[config.mk]
export PLATFORM = asap7
export DESIGN_NAME = zbank_bus_sequencer
export DESIGN_NICKNAME = d
export VERILOG_FILES = /design/src/rtl/zbank_bus_sequencer.sv
export SDC_FILE = /design/constraint.sdc
export NUM_CORES = 1
export LEC_CHECK = 0
export ABC_AREA = 0
export BUFFER_PORTS_ARGS = -buffer_cell BUFx3_ASAP7_75t_R
export CORE_UTILIZATION = 38
export CORNER = BC
export DETAILED_ROUTE_END_ITERATION = 10
export PLACE_DENSITY = 0.69
export SLEW_MARGIN = 25
export SYNTH_ARGS = -nofsm -noshare
export SYNTH_HDL_FRONTEND = slang
export SYNTH_SLANG_ARGS = --single-unit
export TNS_END_PERCENT = 10
[constraint.sdc]
# times in ps, capacitances in fF
create_clock -name MCLK -period 288 [get_ports MCLK]
set_clock_uncertainty 15 [all_clocks]
set_input_delay 43.2 -clock MCLK [delete_from_list [all_inputs] [get_ports MCLK]]
set_output_delay 43.2 -clock MCLK [all_outputs]
set_load 2 [all_outputs]
[src/rtl/zbank_bus_sequencer.sv]
// Z80 bank-window bridge: stalls the Z80, takes the 68k bus, runs one byte cycle, releases it.
// Optional DTACK watchdog enabled by defining ZBANK_TIMEOUT_EN.
module zbank_bus_sequencer #(
   parameter int STROBE_SETUP = 2
`ifdef ZBANK_TIMEOUT_EN
   ,
   parameter int DTACK_TIMEOUT = 255
`endif
) (
   input  logic        MCLK,
   input  logic        SRES,
   input  logic        zreq,
   input  logic        zwr,
   input  logic [14:0] za,
   input  logic [7:0]  zd_i,
   output logic [7:0]  zd_o,
   output logic        zdone,
   output logic        WAIT_pull,
   input  logic        bank_wr,
   input  logic        bank_bit,
   output logic        BR_pull,
   input  logic        BG,
   input  logic        BGACK_i,
   output logic        BGACK_pull,
   input  logic        AS_i,
   output logic [22:0] va_o,
   input  logic [15:0] vd_i,
   output logic [15:0] vd_o,
   output logic        bus_d,
   output logic        vd_d,
   output logic        as_o,
   output logic        uds_o,
   output logic        lds_o,
   output logic        rw_o,
   input  logic        DTACK_i,
   output logic        timeout_err
);

   typedef enum logic [2:0] {IDLE, REQ, OWN, STROBE, END} state_t;

   localparam logic [7:0] SETUP_LAST = 8'(STROBE_SETUP - 1);
`ifdef ZBANK_TIMEOUT_EN
   localparam logic [7:0] TIMEOUT_LAST = 8'(DTACK_TIMEOUT - 1);
`endif

   state_t      state, state_next;
   logic [8:0]  bank, bank_q;
   logic [14:0] za_q;
   logic        zwr_q;
   logic [7:0]  zd_q;
   logic [7:0]  cnt, cnt_next;
   logic        start, owned, dtack_hit, to_hit;

   // A new access is not accepted in the zdone cycle so the Z80 has time to drop zreq.
   assign start = (state == IDLE) && zreq && !zdone;
   assign owned = (state == OWN) || (state == STROBE) || (state == END);

   always_comb begin
      state_next = state;
      cnt_next   = '0;
      dtack_hit  = 1'b0;
      to_hit     = 1'b0;
      case (state)
         IDLE:    if (start) state_next = REQ;
         REQ:     if (!BG && BGACK_i && AS_i) state_next = OWN;
         OWN: begin
            if (cnt == SETUP_LAST) state_next = STROBE;
            else cnt_next = cnt + 8'd1;
         end
         STROBE: begin
            if (!DTACK_i) begin
               dtack_hit  = 1'b1;
               state_next = END;
            end
`ifdef ZBANK_TIMEOUT_EN
            else if (cnt == TIMEOUT_LAST) begin
               to_hit     = 1'b1;
               state_next = END;
            end else begin
               cnt_next = cnt + 8'd1;
            end
`endif
         end
         END:     state_next = IDLE;
         default: state_next = IDLE;
      endcase
   end

   // Bus-facing outputs are zero when released because they are ORed onto shared nets.
   always_comb begin
      WAIT_pull  = start || (state != IDLE);
      BR_pull    = (state == REQ);
      BGACK_pull = owned;
      bus_d      = !owned;
      va_o       = owned ? {bank_q, za_q[14:1]} : '0;
      as_o       = !(state == STROBE);
      uds_o      = !((state == STROBE) && !za_q[0]);
      lds_o      = !((state == STROBE) && za_q[0]);
      rw_o       = !((state == STROBE) && zwr_q);
      vd_d       = !((state == STROBE) && zwr_q);
      vd_o       = vd_d ? 16'h0000 : {zd_q, zd_q};
   end

   always_ff @(posedge MCLK) begin
      if (!SRES) begin
         state  <= IDLE;
         bank   <= '0;
         bank_q <= '0;
         za_q   <= '0;
         zwr_q  <= 1'b0;
         zd_q   <= '0;
         cnt    <= '0;
         zd_o   <= 8'hFF;
         zdone  <= 1'b0;
      end else begin
         state <= state_next;
         cnt   <= cnt_next;
         zdone <= (state == END);
         if (bank_wr) bank <= {bank_bit, bank[8:1]};
         if (start) begin
            za_q   <= za;
            zwr_q  <= zwr;
            zd_q   <= zd_i;
            bank_q <= bank;
         end
         if (dtack_hit && !zwr_q) zd_o <= za_q[0] ? vd_i[7:0] : vd_i[15:8];
         else if (to_hit) zd_o <= 8'hFF;
      end
   end

`ifdef ZBANK_TIMEOUT_EN
   always_ff @(posedge MCLK) begin
      if (!SRES) timeout_err <= 1'b0;
      else if (to_hit) timeout_err <= 1'b1;
   end
`else
   assign timeout_err = 1'b0;
`endif

endmodule
==> impl_metrics.tcl, run 1 <==
set metrics [dict create \
    run_status "finished, final reports clean" \
    global_route.usage.m2 0.141 \
    rsz0062_at_grt "no" \
    path_cells "INVx1, AND3x1, NAND2x2, NOR2x1, BUFx3" \
    layout.cells.most_common "BUFx3" \
    initial_core_util 0.387 \
    clkSinkCount 62 \
    antenna_cells_inserted 0 \
    die_w_um 12.7 \
    slew_viol_final 0 \
    final_hold_viol_count 0 \
    htree_levels 3 \
    groute.layer.m4.usage 0.0287 \
    cts_inserted_buffers 9 \
    synth_area_um2 43.2 \
    synth_seq_cells 62 \
    drive_above_1_share 0.507 \
    cts_tree "done" \
    worstPathArrival_ps 217 \
    clk_pin_slew_ps 22 \
    most-common-layout-cells "BUFx3 (113), DFFHQNx1 (61), NAND2x1 (59), OA211x2 (52), INVx1 (38)" \
    post-route-period-util 0.954 \
    netlist_top_cells_area "DFFHQNx1 (42%), OA211x2 (14%), NAND2x1 (12%)" \
    global_route.usage.m3 0.121 \
    synthesis.area_per_instance_um2 0.130 \
    fin_tns_setup_ps 0 \
    vdd.ir_drop.worst_mv 4.44 \
    avgViaCountPerCell 5.96 \
    root_buffer "BUFx2" \
    routed_wirelength_um 846 \
    io_pins 107 \
    via_count_of_the_first_global_routing_pass 3172 \
    drc 0 \
    synth_sequential_area_ratio 0.419 \
    fin_crit_ps 275 \
    synth_fa_ha_area_frac 0 \
    via_count 3184 \
    grt_usage 0.0654 \
    nFillCells 559 \
    worst-endpoint-required_ps 230 \
    placement.io_buffers 105 \
    postSynthCellCount 333 \
    grt_pass1_wl_um 1380 \
    synthToLayoutAreaGrowth_pct 29.3 \
    critical_path_peak_fanout 10 \
    min_path_type "input pin to register" \
    floorplan.die_area_um2 160 \
    peak_per_stage_delay_on_the_critical_path_ps 54 \
    critical_path_class "register to output pin" \
    synth_comb_area_leader "simple AND/OR/NAND/NOR gates" \
    timing_worst_slew_pin_value_ps 96.2 \
    final_antenna_net_count 0 \
    pwr_density_cell_nw_per_um2 13900 \
    dpl_cell_area_um2 51.9 \
    setup_viol 0 \
    detail_route.first_pass.iterations 3 \
    num_rows 39 \
    synthesized_area_fraction_occupied_by_ao_oa_aoi_and_oai_cells 0.181 \
    post_synth_and_or_nand_nor_area_fraction 0.274 \
    core_area_um2 111 \
    grt_start_max_net_pins 37 \
    clock_tree.buffer_depth 2 \
    detailedPlacementHpwl_um 621 \
    ys_dominant_reg_cell "DFFHQNx1" \
    power.leakage_uw 0.0376 \
    grt_overflow 0 \
    share_of_synthesized_flip_flops_with_an_asynchronous_set_or_reset 0 \
    die-height_um 12.7 \
    clkLatencyLatePin_ps 45 \
    synthDominantCellAreaShare 0.419 \
    timing.max_slew.rel_slack 0.699 \
    gpl.final_weighted_congestion 0.524 \
    grt_busiest_layer "M2" \
    largest_area_contributor_in_the_netlist "DFFHQNx1" \
    xor_xnor_cell_area_share_of_the_yosys_netlist 0.00743 \
    max_cap_violations 0 \
    number_of_different_library_cells_in_the_post_synthesis_netlist 28 \
    initialDrtViolationCount 92 \
    timing.fmax_mhz 3640 \
    critical_path_end_type "output pin" \
    timing.critical_path.slowest_stage_cell "DFFHQNx2" \
    synth.yosys.warnings 1 \
    post-route-cell-area_um2 55.8 \
    synth_fp_nets 382 \
    design.final.nets 500 \
    critical_path.startpoint_type "register" \
    drt-wirelength-per-cell_um 1.58 \
]
==> logic make-up after synthesis <==
kind of cell / Yosys count
AOI/OAI and AO/OA: 66
xor gates and xnor gates: 2
buffers and inverters: 71
DFF: 62
other: 1
and+or+nand+nor: 131
==> cell usage after synthesis (all sizes together) (3+ instances only) <==
library cell	number
NAND2	61
INV	39
AND4	3
OR3	4
DFFHQN	62
OR5	3
OA211	52
OR2	3
AND3	10
BUF	32
AND2	12
NOR2	33
OAI21	9
==> final cells by class <==
type                            count  area [um2]  area share
Clock buffer                       15        1.74      0.0311
Clock inverter                      1      0.0729     0.00131
Inverter                           39        1.72      0.0308
Multi-Input combinational cell    199        19.9       0.357
Sequential cell                    62        18.1       0.324
Tap cell                           78        2.27      0.0408
Tie cell                            1      0.0437    0.000784
Timing Repair Buffer              139        11.9       0.214
==> critical path: cells and delay by family, from the launching register on <==
kind / cells / cell delay [ps]
buf+inv: 2 / 40
flops: 1 / 54
simple gates: 3 / 75
==> through the flow <==
| stage | setup WS [ps] | utilization | power, uW | hold slack (ps) | cells |
|---|---|---|---|---|---|
| after floorplan | 71.8 | - | 500 | 30.9 | 333 |
| after global placement | 55.1 | 0.466 | 518 | 31.7 | 490 |
| after detailed placement | 50.7 | 0.466 | 519 | 32.1 | 490 |
| after CTS | 4.52 | 0.498 | 782 | 2.77 | 531 |
| after global routing | 0.969 | 0.501 | 802 | 3.32 | 534 |
| final | 13.2 | 0.501 | 777 | 5.93 | 534 |
==> where the power goes <==
group | switching (uW) | internal (uW)
logic | 62.3 | 74.9
clock network | 117 | 145
registers | 21.6 | 356
total | 201 | 576
==> per-layer routing <==
metal	share of wire	routed length (um)	up-vias
M2	0.40	340	1631
M1	-	-	1319
M5	0.060	51	0
M6	0	0	0
M3	0.45	384	164
M7	0	0	-
M4	0.083	70	70
==> final timing paths <==
path	slack (ps)	from	endpoint	cells past startpoint
max	13	state[1]	vd_o[9]	5
min	6	SRES	zd_o[7]	2
max reg2reg	50	state[1]	za_q[10]	6
min reg2reg	32	zd_o[1]	zd_o[1]	2
==> flip-flops by register name, indices dropped and copies added (netlist names) <==
signal  flops
za_q       15
bank        9
bank_q      9
cnt         8
zd_o        8
zd_q        8
state       3
zdone       1
zwr_q       1
==> timing repair <==
| action | CTS | global route |
|---|---|---|
| setup endpoints to repair | 18 | 16 |
| pin swaps | 1 | 0 |
| endpoints found under the hold margin | 24 | 0 |
| hold buffers | 24 | 0 |
| setup buffers | 1 | 3 |
| gates resized for setup | 1 | 0 |
No activity file was read; power rests on OpenSTA's default activity.
==> inputs of run 2 (changes only) <==
- PLACE_DENSITY: 0.69 -> not set
==> run 2 against run 1 <==
Against the previous run: core utilization fell by 0.56 points; hold slack improved by 2.0 ps; die area did not move; routed wire length rose by 0.71%; sequential share of layout area rose by 0.37 points; largest cell class unchanged; highest routed layer unchanged.
==> impl_metrics.tcl, run 2 (same netlist as run 1, synthesis figures left out) <==
set metrics [dict create \
    largest_register_ff_count 15 \
    via_count_of_the_first_global_routing_pass 3052 \
    design.final.nets 496 \
    hold_start "vd_i[7]" \
    drive_above_1_share 0.502 \
    internal_power_uw 539 \
    critical_path.startpoint_type "register" \
    power_frac_seq 0.509 \
    run_status "finished, final reports clean" \
    post_layout_worst_setup_margin_ps 10.6 \
    antenna_cells_inserted 0 \
    root_buffer "BUFx2" \
    power.leakage_uw 0.0366 \
    critical_path_end_type "output pin" \
    clkLatencyLatePin_ps 45 \
    timing_worst_slew_pin_value_ps 97.4 \
    worstPathArrival_ps 219 \
    timing.max_slew.rel_slack 0.696 \
    global_route.usage.m3 0.117 \
    critical_path_cell_count 5 \
    depth_of_the_worst_register_to_register_path 5 \
    slew_viol_final 0 \
    floorplan.die_area_um2 160 \
    initialDrtViolationCount 62 \
    cts_inserted_buffers 9 \
    count_of_non_filler_cells_in_the_finished_layout 530 \
    detail_route.first_pass.iterations 4 \
    layout.cells.most_common "BUFx3" \
    timing.fmax_mhz 3610 \
    drt-wirelength-per-cell_um 1.61 \
    place_inst 490 \
    number_of_stages_on_the_worst_hold_path 4 \
    die-height_um 12.7 \
    pwr_density_cell_nw_per_um2 13400 \
    num_rows 39 \
    most-common-layout-cells "BUFx3 (109), DFFHQNx1 (61), NAND2x1 (59), OA211x2 (52), INVx1 (38)" \
    initial_core_util 0.387 \
    gpl.final_weighted_congestion 0.522 \
    placement.io_buffers 105 \
    critical_path_peak_fanout 10 \
    htree_levels 3 \
    drc 0 \
    io_pins 107 \
    die_w_um 12.7 \
    swShare 0.273 \
    worst-endpoint-required_ps 230 \
    path_cells "INVx1, AND3x1, NAND2x2, NOR2x1, BUFx3" \
    peak_per_stage_delay_on_the_critical_path_ps 58 \
    via_count 3166 \
    nFillCells 586 \
    fin_crit_ps 277 \
    final_hold_viol_count 0 \
    avgViaCountPerCell 5.97 \
    grt_start_max_net_pins 42 \
    fin_tns_setup_ps 0 \
    max_cap_violations 0 \
    grt_pass1_wl_um 1410 \
    min_path_type "input pin to register" \
    largest_regs "za_q: 15 flops, bank: 9 flops, bank_q: 9 flops" \
    clock_tree.buffer_depth 2 \
    critical_path.startpoint "state[1]" \
    grt_busiest_layer "M2" \
    grt_usage 0.0668 \
    net-switching-power_uw 203 \
    path_buf_inv 2 \
    global_route.usage.m2 0.151 \
    clkSinkCount 62 \
    max_flop_register "za_q" \
    final_core_util 0.495 \
    final_antenna_net_count 0 \
    r2r_start "state[0]" \
    critical_path.top_delay_family "simple AND/OR/NAND/NOR gates" \
    routed_wirelength_um 852 \
    clock_power_share 0.306 \
    detailedPlacementHpwl_um 616 \
    clk_pin_slew_ps 23 \
    timing.critical_path.slowest_stage_cell "DFFHQNx2" \
    setup_viol 0 \
    groute.layer.m4.usage 0.0366 \
    core_area_um2 111 \
    vdd.ir_drop.worst_mv 3.66 \
    synthToLayoutAreaGrowth_pct 27.9 \
    cts_tree "done" \
    dp_slack_ps 58.1 \
    power.combinational.fraction 0.184 \
    post-route-period-util 0.963 \
    grt_overflow 0 \
    critical_path_class "register to output pin" \
]
==> run 2: layout make-up <==
class | instances | area (um2) | share of cell area
flip-flops and latches | 62 | 18.1 | 0.328
inverters | 39 | 1.72 | 0.0312
clock buffers | 14 | 1.39 | 0.0251
clock inverters | 2 | 0.146 | 0.00264
tie cells | 1 | 0.0437 | 0.000793
multi-input cells | 199 | 19.9 | 0.361
well taps | 78 | 2.27 | 0.0412
repair buffers | 135 | 11.6 | 0.210
==> run 2: worst paths after layout <==
check	endpoint	slack [ps]
setup / recovery	vd_o[5]	11
hold / removal	zd_o[7]	8
setup reg to reg	za_q[11]	63
hold reg to reg	zd_o[5]	32
==> run 2: timing repair <==
action                                 CTS  global route
gates resized for setup                  0             1
setup endpoints to repair                0            26
hold buffers                            14            10
endpoints found under the hold margin   14            10
setup buffers                            0             0
==> run 2: metrics by stage <==
step	power, uW	hold WS, ps	cell area [um2]
detailed placement	520	31.8	51.9
finish	741	7.92	55.2
global route	766	3.53	55.2
global placement	519	31.8	51.9
floorplan	500	30.9	43.2
CTS	743	0.0142	54.4
==> run 2: power groups by stage <==
stage	Combinational [uW]	Sequential, uW	Clock [uW]
after floorplan	114	386	0
after global placement	129	391	0
after detailed placement	130	390	0
after CTS	134	378	231
after global routing	144	380	242
final	137	378	227
==> run 2: metal layers <==
| metal | routed length, um | vias to the layer above |
|---|---|---|
| M1 | - | 1311 |
| M2 | 358 | 1609 |
| M3 | 384 | 180 |
| M4 | 69 | 66 |
| M5 | 41 | 0 |
| M6 | 0 | 0 |
| M7 | 0 | - |
==> run 2: worst min-delay path, cell delays in order <==
cell and delay, ps:
BUFx3 10, INVx1 4, OA211x2 18, OAI21x1 6
==> inputs of run 3 (changes only) <==
- clock period: 288 -> 330 ps (I/O delays scaled with it)
==> run 3 against run 2 <==
Against the previous run: total power is 11% lower; cell count down 5.3%; critical endpoint is now va_o[10]; largest power group unchanged; routed wire length shrank 3.1%; critical path type unchanged; hold slack worse by 1.6 ps.
==> impl_metrics.tcl, run 3 (same netlist as run 1, synthesis figures left out) <==
set metrics [dict create \
    drc 0 \
    io_pins 107 \
    critical_path_end_type "output pin" \
    num_rows 39 \
    critical_path_peak_fanout 16 \
    area.sequential_um2 18.1 \
    clk_pin_slew_ps 23 \
    fin_crit_ps 309 \
    min_path_type "input pin to register" \
    hold_ws_ps 6.35 \
    floorplan.die_area_um2 160 \
    initialDrtViolationCount 104 \
    post_cts.repair.setup_buffers 0 \
    detail_route.first_pass.iterations 4 \
    core_area_um2 111 \
    m4_length_um 83 \
    drt-wirelength-per-cell_um 1.65 \
    m3RoutedLength_um 344 \
    r2r_slack_ps 94 \
    pwr_density_cell_nw_per_um2 12400 \
    count_of_non_filler_cells_in_the_finished_layout 502 \
    critical_path_class "register to output pin" \
    max_flop_register "za_q" \
    run_status "finished, final reports clean" \
    timing.fmax_mhz 3240 \
    avgViaCountPerCell 6.07 \
    design.final.nets 468 \
    grt_pass1_wl_um 1320 \
    cts_inserted_buffers 9 \
    final_core_util 0.478 \
    antenna_cells_inserted 0 \
    clock_tree.buffer_depth 2 \
    layout.cells.most_common "BUFx3" \
    htree_levels 3 \
    drive_above_1_share 0.467 \
    gpl.final_weighted_congestion 0.536 \
    dpl_cell_area_um2 51.5 \
    max_cap_violations 0 \
    synthToLayoutAreaGrowth_pct 23.4 \
    routed_wirelength_um 826 \
    power.leakage_uw 0.0354 \
    cts_tree "done" \
    setup_viol 0 \
    worst-endpoint-required_ps 266 \
    swShare 0.263 \
    worstPathArrival_ps 244 \
    wl_m2_um 340 \
    vdd.ir_drop.worst_mv 3.97 \
    path_cells "INVx1, AND3x1, AOI21x1, BUFx6f, NOR2x1, BUFx3" \
    placement.io_buffers 105 \
    clkSinkCount 62 \
    fin_tns_setup_ps 0 \
    power.combinational.fraction 0.164 \
    clkLatencyLatePin_ps 45 \
    place_inst 486 \
    timing_worst_slew_pin_value_ps 116 \
    post_cts_resize_count 0 \
    slew_viol_final 0 \
    internal_power_uw 486 \
    final_hold_viol_count 0 \
    final_antenna_net_count 0 \
    power_frac_seq 0.504 \
    timing.critical_path.slowest_stage_cell "DFFHQNx1" \
    multi_input_comb_area_um2 19.9 \
    rsz0062_at_grt "no" \
    via_count_of_the_first_global_routing_pass 2951 \
    root_buffer "BUFx2" \
    grt_usage 0.0636 \
    post-route-period-util 0.935 \
    timing.max_slew.rel_slack 0.639 \
    grt_start_max_net_pins 57 \
    critical_path.startpoint_type "register" \
    ctsHoldBuffers 0 \
    die-height_um 12.7 \
    post-route-cell-area_um2 53.3 \
    largest_regs "za_q: 15 flops, bank: 9 flops, bank_q: 9 flops" \
    most-common-layout-cells "BUFx3 (105), DFFHQNx1 (62), NAND2x1 (59), OA211x2 (52), INVx1 (38)" \
    peak_per_stage_delay_on_the_critical_path_ps 61 \
    initial_core_util 0.387 \
    largest_register_ff_count 15 \
    clock_power_share 0.333 \
    nFillCells 629 \
    die_w_um 12.7 \
    via_count 3045 \
    grt_overflow 0 \
    net-switching-power_uw 173 \
    detailedPlacementHpwl_um 600 \
]
[run 3: cell count changes in the layout (fill, tap and decap cells not counted), sizes merged]
cell / previous run / this run
BUF: 149 / 122
INV: 41 / 40
[run 3: worst paths after layout]
check / depth (start not counted) / start / endpoint
max: 6 / state[2] / va_o[10]
min: 2 / za[13] / za_q[13]
max reg2reg: 5 / state[1] / za_q[11]
min reg2reg: 2 / zd_o[2] / zd_o[2]
[run 3: layout make-up]
type,count,share of cell area
Sequential cell,62,0.339
Timing Repair Buffer,107,0.178
Tie cell,1,0.000821
Clock inverter,1,0.00137
Tap cell,78,0.0427
Multi-Input combinational cell,199,0.374
Clock buffer,15,0.0312
Inverter,39,0.0323
[run 3: stage by stage]
| stage | worst slack [ps] | total power, uW |
|---|---|---|
| floorplan | 108 | 436 |
| global placement | 76.4 | 451 |
| detailed placement | 72.0 | 451 |
| CTS | 18.4 | 665 |
| global route | 8.54 | 681 |
| finish | 21.4 | 659 |
[run 3: power by group through the flow]
stage          clock, uW  combinational (uW)  sequential (uW)
4_1_cts              224                 109              332
3_3_place_gp           0                 107              344
5_1_grt              234                 113              334
2_1_floorplan          0                99.3              337
3_5_place_dp           0                 108              343
6_report             219                 108              332
[run 3: critical path: cells and delay by family, from the launching register on]
kind,cells,cell delay (ps)
AO/OA/AOI/OAI,1,36
buffers and inverters,3,70
flip-flops,1,61
AND/OR/NAND/NOR,2,28
[run 3: metal layers]
metal,global-route usage,part of all wire
M7,0,0
M6,0,0
M3,0.108,0.42
M2,0.136,0.41
M4,0.0336,0.10
M5,0.0395,0.070
